$ cat src/rtl/fp_normalize_round_32bit.sv
// Three-stage normalise + round-to-nearest-even back end for the FP32 adder sum.
// Optional denormal results: define FP_NORM_DENORM_EN (default flushes underflow to signed zero).
module fp_normalize_round_32bit #(
    parameter int unsigned BIAS    = 127,
    parameter int unsigned EXP_MAX = 255
) (
    input  logic        clk,
    input  logic        rst,
    input  logic        in_valid,
    output logic        in_ready,
    input  logic        in_sign,
    input  logic [8:0]  in_exp,
    input  logic [26:0] in_mant,
    input  logic        in_sticky,
    output logic        out_valid,
    input  logic        out_ready,
    output logic [31:0] out_f,
    output logic        out_ovf,
    output logic        out_unf
);
    localparam int unsigned EW  = 10;
    localparam int unsigned MW  = 26;
    localparam int unsigned LZW = 5;
    localparam int          EMIN = 1 - int'(BIAS);
    localparam logic signed [EW-1:0] EMIN_CODE = EW'(EMIN + int'(BIAS));
    localparam logic [EW-1:0]        EXP_MAX_C = EW'(EXP_MAX);

    logic adv;
    assign adv      = !out_valid || out_ready;
    assign in_ready = adv;

    logic                 s1_valid, s2_valid;
    logic                 s1_sign, s1_sticky, s1_zero, s1_inf;
    logic signed [EW-1:0] s1_exp;
    logic [MW-1:0]        s1_mant;
    logic [LZW-1:0]       s1_lz;

    logic                 s2_sign, s2_sticky, s2_zero, s2_unf, s2_den, s2_inf;
    logic [8:0]           s2_exp;
    logic [MW-1:0]        s2_mant;

    // leading-zero count of the hidden/fraction/guard/round field
    logic [LZW-1:0] lz_c;
    always_comb begin
        lz_c = LZW'(MW);
        for (int i = 0; i < int'(MW); i++) begin
            if (in_mant[i]) lz_c = LZW'(int'(MW) - 1 - i);
        end
    end

    // S2 normalise: shift to target exponent, or handle underflow
    logic signed [EW-1:0] e_c;
    logic [MW-1:0]        s2_mant_c;
    logic [8:0]           s2_exp_c;
    logic                 s2_sticky_c, s2_zero_c, s2_unf_c, s2_den_c;
    always_comb begin
        e_c         = s1_exp - EW'(s1_lz);
        s2_mant_c   = s1_mant << s1_lz;
        s2_exp_c    = e_c[8:0];
        s2_sticky_c = s1_sticky;
        s2_zero_c   = 1'b0;
        s2_unf_c    = 1'b0;
        s2_den_c    = 1'b0;
        if (s1_zero) begin
            s2_zero_c = 1'b1;
            s2_mant_c = '0;
            s2_exp_c  = '0;
        end else if (e_c < EMIN_CODE) begin
`ifdef FP_NORM_DENORM_EN
            s2_den_c = 1'b1;
            s2_exp_c = '0;
            if (s1_exp >= EMIN_CODE) begin
                s2_mant_c = s1_mant << LZW'(s1_exp - EMIN_CODE);
            end else begin
                // exponent 0 sits one binade below the denormal scale
                s2_mant_c   = s1_mant >> 1;
                s2_sticky_c = s1_sticky | s1_mant[0];
            end
`else
            s2_zero_c = 1'b1;
            s2_unf_c  = 1'b1;
            s2_mant_c = '0;
            s2_exp_c  = '0;
`endif
        end
    end

    // S3 round to nearest even and pack
    logic          g_c, rs_c, inc_c;
    logic [24:0]   sig_c;
    logic [EW-1:0] exp_f_c;
    logic [31:0]   f_c;
    logic          ovf_c, unf_c;
    always_comb begin
        g_c     = s2_mant[1];
        rs_c    = s2_mant[0] | s2_sticky;
        inc_c   = g_c & (rs_c | s2_mant[2]);
        sig_c   = {1'b0, s2_mant[25:2]} + 25'(inc_c);
        // a denormal rounding into the hidden bit becomes exponent 1
        exp_f_c = EW'(s2_exp) + EW'(s2_den ? sig_c[23] : sig_c[24]);
        f_c     = {s2_sign, exp_f_c[7:0], sig_c[22:0]};
        ovf_c   = 1'b0;
        unf_c   = s2_den & (g_c | rs_c);
        if (s2_inf || (exp_f_c >= EXP_MAX_C)) begin
            f_c   = {s2_sign, 8'hFF, 23'h0};
            ovf_c = 1'b1;
            unf_c = 1'b0;
        end else if (s2_zero) begin
            f_c   = {s2_sign, 31'h0};
            unf_c = s2_unf;
        end
    end

    // valid bits and output register
    always_ff @(posedge clk) begin
        if (rst) begin
            s1_valid  <= 1'b0;
            s2_valid  <= 1'b0;
            out_valid <= 1'b0;
            out_f     <= '0;
            out_ovf   <= 1'b0;
            out_unf   <= 1'b0;
        end else if (adv) begin
            s1_valid  <= in_valid;
            s2_valid  <= s1_valid;
            out_valid <= s2_valid;
            if (s2_valid) begin
                out_f   <= f_c;
                out_ovf <= ovf_c;
                out_unf <= unf_c;
            end
        end
    end

    // pipeline payload, advanced in lock-step with the valid bits
    always_ff @(posedge clk) begin
        if (adv) begin
            s1_sign <= in_sign;
            s1_inf  <= (EW'(in_exp) >= EXP_MAX_C);
            s1_zero <= (in_mant == '0);
            if (in_mant[26]) begin
                s1_mant   <= in_mant[26:1];
                s1_sticky <= in_sticky | in_mant[0];
                s1_exp    <= EW'(in_exp) + EW'(1);
                s1_lz     <= '0;
            end else begin
                s1_mant   <= in_mant[25:0];
                s1_sticky <= in_sticky;
                s1_exp    <= EW'(in_exp);
                s1_lz     <= lz_c;
            end

            s2_sign   <= s1_sign;
            s2_inf    <= s1_inf;
            s2_zero   <= s2_zero_c;
            s2_unf    <= s2_unf_c;
            s2_den    <= s2_den_c;
            s2_exp    <= s2_exp_c;
            s2_mant   <= s2_mant_c;
            s2_sticky <= s2_sticky_c;
        end
    end

endmodule

$ cat config.mk
export PLATFORM = ihp-sg13g2
export DESIGN_NAME = fp_normalize_round_32bit
export DESIGN_NICKNAME = d
export VERILOG_FILES = /design/src/rtl/fp_normalize_round_32bit.sv
export SDC_FILE = /design/constraint.sdc
export NUM_CORES = 1
export LEC_CHECK = 0
export ABC_CLOCK_PERIOD_IN_PS = 1670
export BUFFER_PORTS_ARGS = -buffer_cell sg13g2_buf_2
export CORE_UTILIZATION = 50
export DETAILED_ROUTE_END_ITERATION = 8
export HOLD_SLACK_MARGIN = 0.03
export PLACE_DENSITY_LB_ADDON = 0.12
export REMOVE_ABC_BUFFERS = 1
export SLEW_MARGIN = 20
export SYNTH_ARGS = -nofsm -noshare
export SYNTH_HDL_FRONTEND = slang
export SYNTH_SLANG_ARGS = --single-unit
$ cat constraint.sdc
create_clock -name clk -period 1.67 [get_ports clk]
set_input_delay 0.0835 -clock clk [delete_from_list [all_inputs] [get_ports clk]]
set_output_delay 0.0835 -clock clk [all_outputs]
set_load 0.01 [all_outputs]
==> impl_metrics.toml, run 1 <==
[global_route]
grt.total_usage_pct = 8.702
grt_max_degree = 17
grt_pass1_vias = 6926
overflow = 0
antenna_found_initial = 0
grt_pass1_wl_mm = 41.44

[placement]
globalplace.congestion = 0.5107
dp_hpwl_mm = 19.51
io_buffers = 77
dp_slack_ps = 28.79

[clock_tree]
clk_latency_ps = 370
clk_pin_slew_ps = 20
cts_tree = "built"
clk_path_buf_depth = 3
numCtsBuffers = 49
cts-root-buf = "buf_8"
cts.sinks = 122
htreeDepth = 5

[yosys]
yosys-top-cells-area = "dfrbpq_1 (43%), o21ai_1 (9.0%), nand2_1 (7.7%)"
ys_seq_area_share_pct = 43.29
ys_ff_latch = 122
post_synth.cell_area_avg_um2 = 15.81
yosys-top-cells-count = "nand2_1 (147), o21ai_1 (137), dfrbpq_1 (122), a21oi_1 (54), nor2_1 (43)"
yosys.cell_types.count = 37
synth.most_common_cell = "nand2_1"
yosys_warnings = 1
synth.top_cell.area_share_pct = 43.29
netlist_area_mm2 = 0.01381
ys.flop_type = "dfrbpq_1"
synthCells = 873
synth_area_leader_cell = "dfrbpq_1"

[sta]
holdWs_ps = 46.44
drv_fanout = 1
fin_ws_ps = 100.3
setup_viol = 0
fmax_mhz = 637.1
finalClockSkew_ps = 14.26
min_period_ps = 1570
tightest_slew_ps = 299.5
hold_viol = 0
max_slew_margin_pct = 88.06
finalMaxSlewViolations = 0
finalCritPeriodShare_pct = 93.99

[power_and_ir_drop]
p_leak_nw = 664.3
vdd_drop_max_v = 0.006305
powerDensity_mw_per_mm2 = 511.6

[routing]
drtPass1Iterations = 4
dr_wl_metal3_mm = 11.22
wl_per_cell_um = 20.93
vias_per_cell = 5.504
wl_metal4_um = 819
ant_nets = 0
wl_metal2_mm = 13.72
drc = 0
via_count = 6775
top_layer = "Metal4"
drt_iter0_markers = 272
wl_mm = 25.76

[worst_setup_path]
cp-end-kind = "flip-flop"
crit_path_start_kind = "flip-flop"
crit_fanout = 8
worstPathArrival_ps = 1810
cp.required_ps = 1910
path_class = "reg -> reg"

[final_layout]
num-nets-final = 1269
fillerInstances = 1368
seqCellArea_mm2 = 0.005982
drive_gt1_share_pct = 13.08
areaGrowthSynthToFinish_pct = 31.54
utilization_pct = 67.47
antenna_cells = 0
multi_input_area_mm2 = 0.007056

[die]
tap_cells = 0
fp.dieArea_mm2 = 0.04047
core_mm2 = 0.02692
die-height_um = 201.2
start_util_pct = 51.29
ios = 78
num_rows = 43
die_w_um = 201.2

[run_status]
run_status = "finished with violations"
violations = "max-fanout violations"

[min_path]
hold_class = "in -> reg"

[run]
maxCapViolCount = 0
==> through the flow <==
stage,setup TNS (ps),area [um2],std cells,power (W)
after floorplan,-258710,14030,930,0.004968
after global placement,0,15510,1108,0.005227
after detailed placement,0,15510,1108,0.005243
after CTS,0,17970,1220,0.009324
after global routing,-218.9,18160,1231,0.009625
final,0,18160,1231,0.009290
==> power breakdown <==
group	switching (W)	internal [W]	total, W
clock network	0.00113	0.00284	0.00397
registers	0.000147	0.00423	0.00437
logic	0.000443	0.000501	0.000944
total	0.00172	0.00757	0.00929
==> layer usage <==
metal   up-vias  global-route usage, %
Metal2     2939                  22.06
Metal1     3743                      -
Metal4        0                 0.1549
Metal5        -                      0
Metal3       93                  13.49
==> critical path, cell delays in order, from the launching register on <==
cell and delay (ps):
dfrbpq_1 220, and4_1 190, nand4_1 140, nor4_2 170, buf_4 150, buf_1 80, nand4_1 140, xor2_1 130
o21ai_1 100, nor2b_1 120
==> timing repair <==
action | CTS | global route
hold endpoints to repair | 50 | 0
hold buffers | 56 | 0
pin swaps | 1 | 11
setup endpoints to repair | 1 | 59
resized for setup | 1 | 24
setup buffers | 1 | 13
==> worst paths after layout <==
check                            startpoint          to  slack, ps  cells past startpoint
worst min-delay path             in_mant[4]  s1_mant[4]         50                      5
worst max-delay path            s2_mant[16]   out_f[27]        100                      9
worst max register to register  s2_mant[16]   out_f[27]        100                      9
worst min register to register     out_f[4]    out_f[4]        280                      2
==> placed cells by master, fill, tap and decap left out, drive strengths merged, types with 32 or more instances in the layout <==
master / n
mux2: 35
dfrbpq: 122
a21oi: 55
nor2b: 36
inv: 32
dlygate4sd3: 56
buf: 239
tiehi: 122
nand2: 148
o21ai: 137
nor2: 43
==> kinds of logic after synthesis <==
group           share of synthesized area [%]
compound gates                          15.03
xor+xnor                                4.942
buf+inv                                 5.783
flops                                   43.29
mux                                     10.41
other cells                           0.05257
simple gates                            20.49
==> cell type report <==
type	instances	share of cell area, %
Multi-Input combinational cell	660	38.86
Sequential cell	122	32.94
Timing Repair Buffer	246	14.07
Clock buffer	49	8.283
Tie cell	122	4.876
Inverter	26	0.7993
Clock inverter	6	0.1798
==> sequential cells by signal, summed over array words and instances (netlist names), 5 cells and up <==
| name | count |
|---|---|
| out_f | 32 |
| s1_exp | 10 |
| s1_lz | 5 |
| s1_mant | 26 |
| s2_exp | 9 |
| s2_mant | 26 |
Note: power is estimated with default switching activity, not from simulation.
==> inputs of run 2 (changes only) <==
CORE_MARGIN = 17   (was not set)
SKIP_LAST_GASP = 1   (was not set)
==> run 2 against run 1 <==
Compared with the run above:
- the flow still finishes with violations (max-fanout violations)
- clock-buffer cell count did not move
- cell count rose by 0.57%
- flip-flop and latch count did not move
- critical path type unchanged
- critical endpoint is now s2_mant[4]
- largest cell class unchanged
==> impl_metrics.toml, run 2 (synthesized netlist as in run 1, its figures left out) <==
[worst_setup_path]
cp-end-kind = "flip-flop"
worstPathArrival_ps = 1840
r2r_end = "s2_mant[4]"
reg2reg_slack_ps = 70
path_class = "reg -> reg"
rr_startpoint = "s1_exp[0]"
cp.required_ps = 1900
crit_fanout = 8
r2r_cells = 10
crit_path_start_kind = "flip-flop"

[routing]
drc = 0
via_count = 6889
vias_per_cell = 5.565
ant_nets = 0
drtPass1Iterations = 4
wl_mm = 25.35
wl_per_cell_um = 20.47
drt_iter0_markers = 325

[global_route]
grt.total_usage_pct = 8.693
overflow = 0
antenna_found_initial = 0
grt_pass1_vias = 7062
grt_max_degree = 17
grt_pass1_wl_mm = 41.57

[clock_tree]
cts-root-buf = "buf_8"
cts.sinks = 122
clk_pin_slew_ps = 20
cts_tree = "built"
clk_path_buf_depth = 3
clk_latency_ps = 370
htreeDepth = 5
numCtsBuffers = 49

[sta]
min_period_ps = 1604
holdWs_ps = 71.52
max_slew_margin_pct = 89.30
finalMaxSlewViolations = 0
finalCritPeriodShare_pct = 96.06
fmax_mhz = 623.3
rsz0062_at_grt = "yes"
setup_viol = 0
hold_viol = 0
finalClockSkew_ps = 7.259
fin_ws_ps = 65.72
drv_fanout = 1
tightest_slew_ps = 268.2

[placement]
dp_slack_ps = -32.80
postPlaceCellArea_mm2 = 0.01557
io_buffers = 77
globalplace.congestion = 0.5103
dp_hpwl_mm = 19.35

[final_layout]
utilization_pct = 67.56
layout_common_cells = "nand2_1 (147), o21ai_1 (137), tiehi (122)"
num-nets-final = 1276
final_common_cell = "nand2_1"
largest_reg_flops = 32
drive_gt1_share_pct = 13.25
top_regs = "out_f: 32 flops, s1_mant: 26 flops, s2_mant: 26 flops"
fin_area_mm2 = 0.01818
largest-register = "out_f"
fillerInstances = 1348
areaGrowthSynthToFinish_pct = 31.71
antenna_cells = 0

[die]
tap_cells = 0
core_mm2 = 0.02692
start_util_pct = 51.29
die-height_um = 200.2
fp.dieArea_mm2 = 0.04007
die_w_um = 200.2
ios = 78
num_rows = 43

[min_path]
min_to = "s1_exp[2]"
hp-start = "in_mant[26]"
hold_depth = 4
hold_class = "in -> reg"

[run_status]
violations = "max-fanout violations"
run_status = "finished with violations"

[power_and_ir_drop]
powerDensity_mw_per_mm2 = 510.6
power_w = 0.009284
p_leak_nw = 669.9
vdd_drop_max_v = 0.004820

[run]
maxCapViolCount = 0
run 2: per-layer routing:
metal | routed length, um | global-route usage [%] | part of all wire [%] | vias to the layer above
Metal5 | 0 | 0 | 0 | -
Metal3 | 11310 | 13.96 | 45 | 129
Metal4 | 777 | 0 | 3.1 | 0
Metal1 | - | - | - | 3742
Metal2 | 13260 | 21.62 | 52 | 3018
run 2: power by group:
| group | switching [W] | internal [W] | total, W |
|---|---|---|---|
| Combinational | 0.000443 | 0.000506 | 0.000949 |
| Clock | 0.00112 | 0.00284 | 0.00396 |
| Sequential | 0.000145 | 0.00423 | 0.00437 |
run 2: how the worst max path moves through the flow:
stage                     startpoint     endpoint  slack [ps]  cells after the start
after floorplan            out_valid     out_f[0]       -2940                      8
after global placement     s1_exp[0]   s2_mant[6]          40                      9
after detailed placement   s1_exp[0]   s2_mant[5]         -30                      9
after CTS                  s1_exp[0]  s2_mant[24]          30                      9
after global routing       s1_exp[0]   s2_mant[4]         -50                      9
final                      s1_exp[0]   s2_mant[4]          70                     10
run 2: layout make-up:
cell class                      instances  area, um2  area share, %
Timing Repair Buffer                  253       2605          14.33
Sequential cell                       122       5982          32.90
Clock buffer                           49       1504          8.272
Multi-Input combinational cell        660       7029          38.65
Inverter                               26      145.2         0.7982
Tie cell                              122      885.4          4.869
Clock inverter                          6      32.66         0.1796
run 2: what timing repair did:
action / CTS / global route
endpoints found under the setup margin: 8 / 45
cloned: 0 / 0
hold endpoints to repair: 55 / 0
setup buffers: 1 / 9
hold buffers: 59 / 0
pin swaps: 1 / 15
gates resized for setup: 1 / 14
run 2: through the flow:
step                cells  setup TNS (ps)
global placement     1114               0
detailed placement   1114          -161.5
floorplan             930         -258710
CTS                  1229               0
finish               1238               0
global route         1238          -882.4
run 2: worst max-delay path: stages (launching register included):
cell,delay (ps)
dfrbpq_2,190
nand2b_2,120
a21o_1,140
a221oi_1,270
buf_1,130
o21ai_1,70
nor3_1,120
a221oi_1,90
buf_8,120
buf_1,110
o21ai_1,100
==> inputs of run 3 (changes only) <==
CORE_MARGIN = 22   (was 17)
==> run 3 against run 2 <==
Compared with the run above:
- the run still ends with max-fanout violations unresolved
- final area rose by 0.11%
- critical path depth shrank 1
- die area increased by 10%
- via count is 0.83% higher
- hold slack got worse by 31 ps
- critical endpoint is now s2_mant[20]
- largest power group unchanged
==> impl_metrics.toml, run 3 (synthesized netlist as in run 1, its figures left out) <==
[die]
die-height_um = 210.2
ios = 78
fp.dieArea_mm2 = 0.04417
num_rows = 43
die_w_um = 210.2
core_mm2 = 0.02699
start_util_pct = 51.14
tap_cells = 0

[final_layout]
largest-register = "out_f"
fin_area_mm2 = 0.01820
fin_cells = 1238
antenna_cells = 0
drive_gt1_share_pct = 13.09
final_common_cell = "nand2_1"
largest_reg_flops = 32
top_regs = "out_f: 32 flops, s1_mant: 26 flops, s2_mant: 26 flops"
areaGrowthSynthToFinish_pct = 31.86
layout_common_cells = "nand2_1 (147), o21ai_1 (137), dfrbpq_1 (122), tiehi (122), buf_2 (97)"
num-nets-final = 1276

[global_route]
grt_pass1_vias = 7100
overflow = 0
grt.total_usage_pct = 8.115
antenna_found_initial = 0
grt_pass1_wl_mm = 42.62
grt_max_degree = 17

[power_and_ir_drop]
seq_power_share_pct = 47.0
p_leak_nw = 672.9
vdd_drop_max_v = 0.005271
power.share.clock_pct = 42.7
p_comb_share_pct = 10.3
powerDensity_mw_per_mm2 = 511.2
intPower_w = 0.007579
switching_share_pct = 18.55
p_sw_w = 0.001727

[sta]
min_period_ps = 1582
holdWs_ps = 40.57
finalCritPeriodShare_pct = 94.76
setup_viol = 0
tightest_slew_ps = 471.1
fin_ws_ps = 87.53
hold_viol = 0
rsz0062_at_grt = "yes"
fmax_mhz = 631.9
finalClockSkew_ps = 9.380
drv_fanout = 1
finalMaxSlewViolations = 0
max_slew_margin_pct = 81.21

[worst_setup_path]
path_class = "reg -> reg"
startpoint = "s1_lz[0]"
crit_path_start_kind = "flip-flop"
worstPathArrival_ps = 1830
cp.required_ps = 1910
rr_startpoint = "s1_lz[0]"
crit_fanout = 8
cp-end-kind = "flip-flop"

[clock_tree]
cts_tree = "built"
cts-root-buf = "buf_8"
numCtsBuffers = 49
cts.sinks = 122
clk_path_buf_depth = 3
clk_latency_ps = 370
clk_pin_slew_ps = 30
htreeDepth = 5

[run_status]
run_status = "finished with violations"
violations = "max-fanout violations"

[routing]
ant_nets = 0
drt_iter0_markers = 342
drtPass1Iterations = 4
vias_per_cell = 5.611
wl_metal2_mm = 13.76
wl_mm = 26.48
via_count = 6946
wl_per_cell_um = 21.39
drc = 0
wl_metal4_um = 804
dr_wl_metal3_mm = 11.91

[placement]
dp.cells = 1120
postPlaceCellArea_mm2 = 0.01566
dp_slack_ps = 10.95
globalplace.congestion = 0.5405
io_buffers = 77
dp_hpwl_mm = 20.10

[min_path]
hold_class = "in -> reg"
hp-start = "in_mant[26]"

[run]
maxCapViolCount = 0
[run 3: cell count changes in the layout (fill, tap and decap cells not counted), moves of 2 or more]
cell	delta
buf_8	+3
dfrbpq_1	+3
dfrbpq_2	-3
buf_2	-2
dlygate4sd3_1	-2
[run 3: area by class of cell]
class	instances	area (um2)
fillers	1353	8791
flip-flops and latches	122	5977
inverters	26	145.2
clock inverters	6	32.66
multi-input cells	660	7027
clock buffers	49	1504
tie cells	122	885.4
repair buffers	253	2633
[run 3: path summary, 6_finish.rpt]
kind	to	slack, ps	cells after the start
worst max-delay path	s2_mant[20]	90	9
worst min-delay path	s1_exp[9]	40	4
worst max register to register	s2_mant[20]	90	9
worst min register to register	out_f[20]	280	2
[run 3: power groups by stage]
stage               clock network (W)  registers (W)  logic [W]
floorplan                           0        0.00439   0.000581
global placement                    0        0.00439   0.000846
detailed placement                  0        0.00440   0.000853
CTS                           0.00402        0.00438   0.000944
global route                  0.00417        0.00440    0.00106
finish                        0.00398        0.00437   0.000956
[run 3: what timing repair did]
item,CTS,global route
endpoints found under the hold margin,51,1
hold buffers,56,1
setup buffers,0,6
setup endpoints to repair,0,73
resized for setup,0,9
[run 3: through the flow]
| step | TNS (ps) | util, % | power, W |
|---|---|---|---|
| 4_1_cts | 0 | 67.09 | 0.009338 |
| 3_5_place_dp | 0 | 58.01 | 0.005253 |
| 5_1_grt | -51.04 | 67.44 | 0.009632 |
| 3_3_place_gp | 0 | 57.98 | 0.005241 |
| 2_1_floorplan | -258710 | - | 0.004968 |
| 6_report | 0 | 67.44 | 0.009306 |
[run 3: metal layers]
layer | GRT usage (%) | vias up | share of wire [%]
Metal1 | - | 3745 | -
Metal5 | 0 | - | 0.011
Metal2 | 19.71 | 3081 | 52
Metal4 | 0.3002 | 4 | 3.0
Metal3 | 13.19 | 116 | 45
[run 3: critical path: stages, from the launching register on]
cell and delay [ps]:
dfrbpq_1 170, buf_1 170, buf_2 220, mux2_1 200, mux2_1 140, a22oi_1 190, a21oi_1 120, a22oi_1 100
or2_1 90, o21ai_1 50
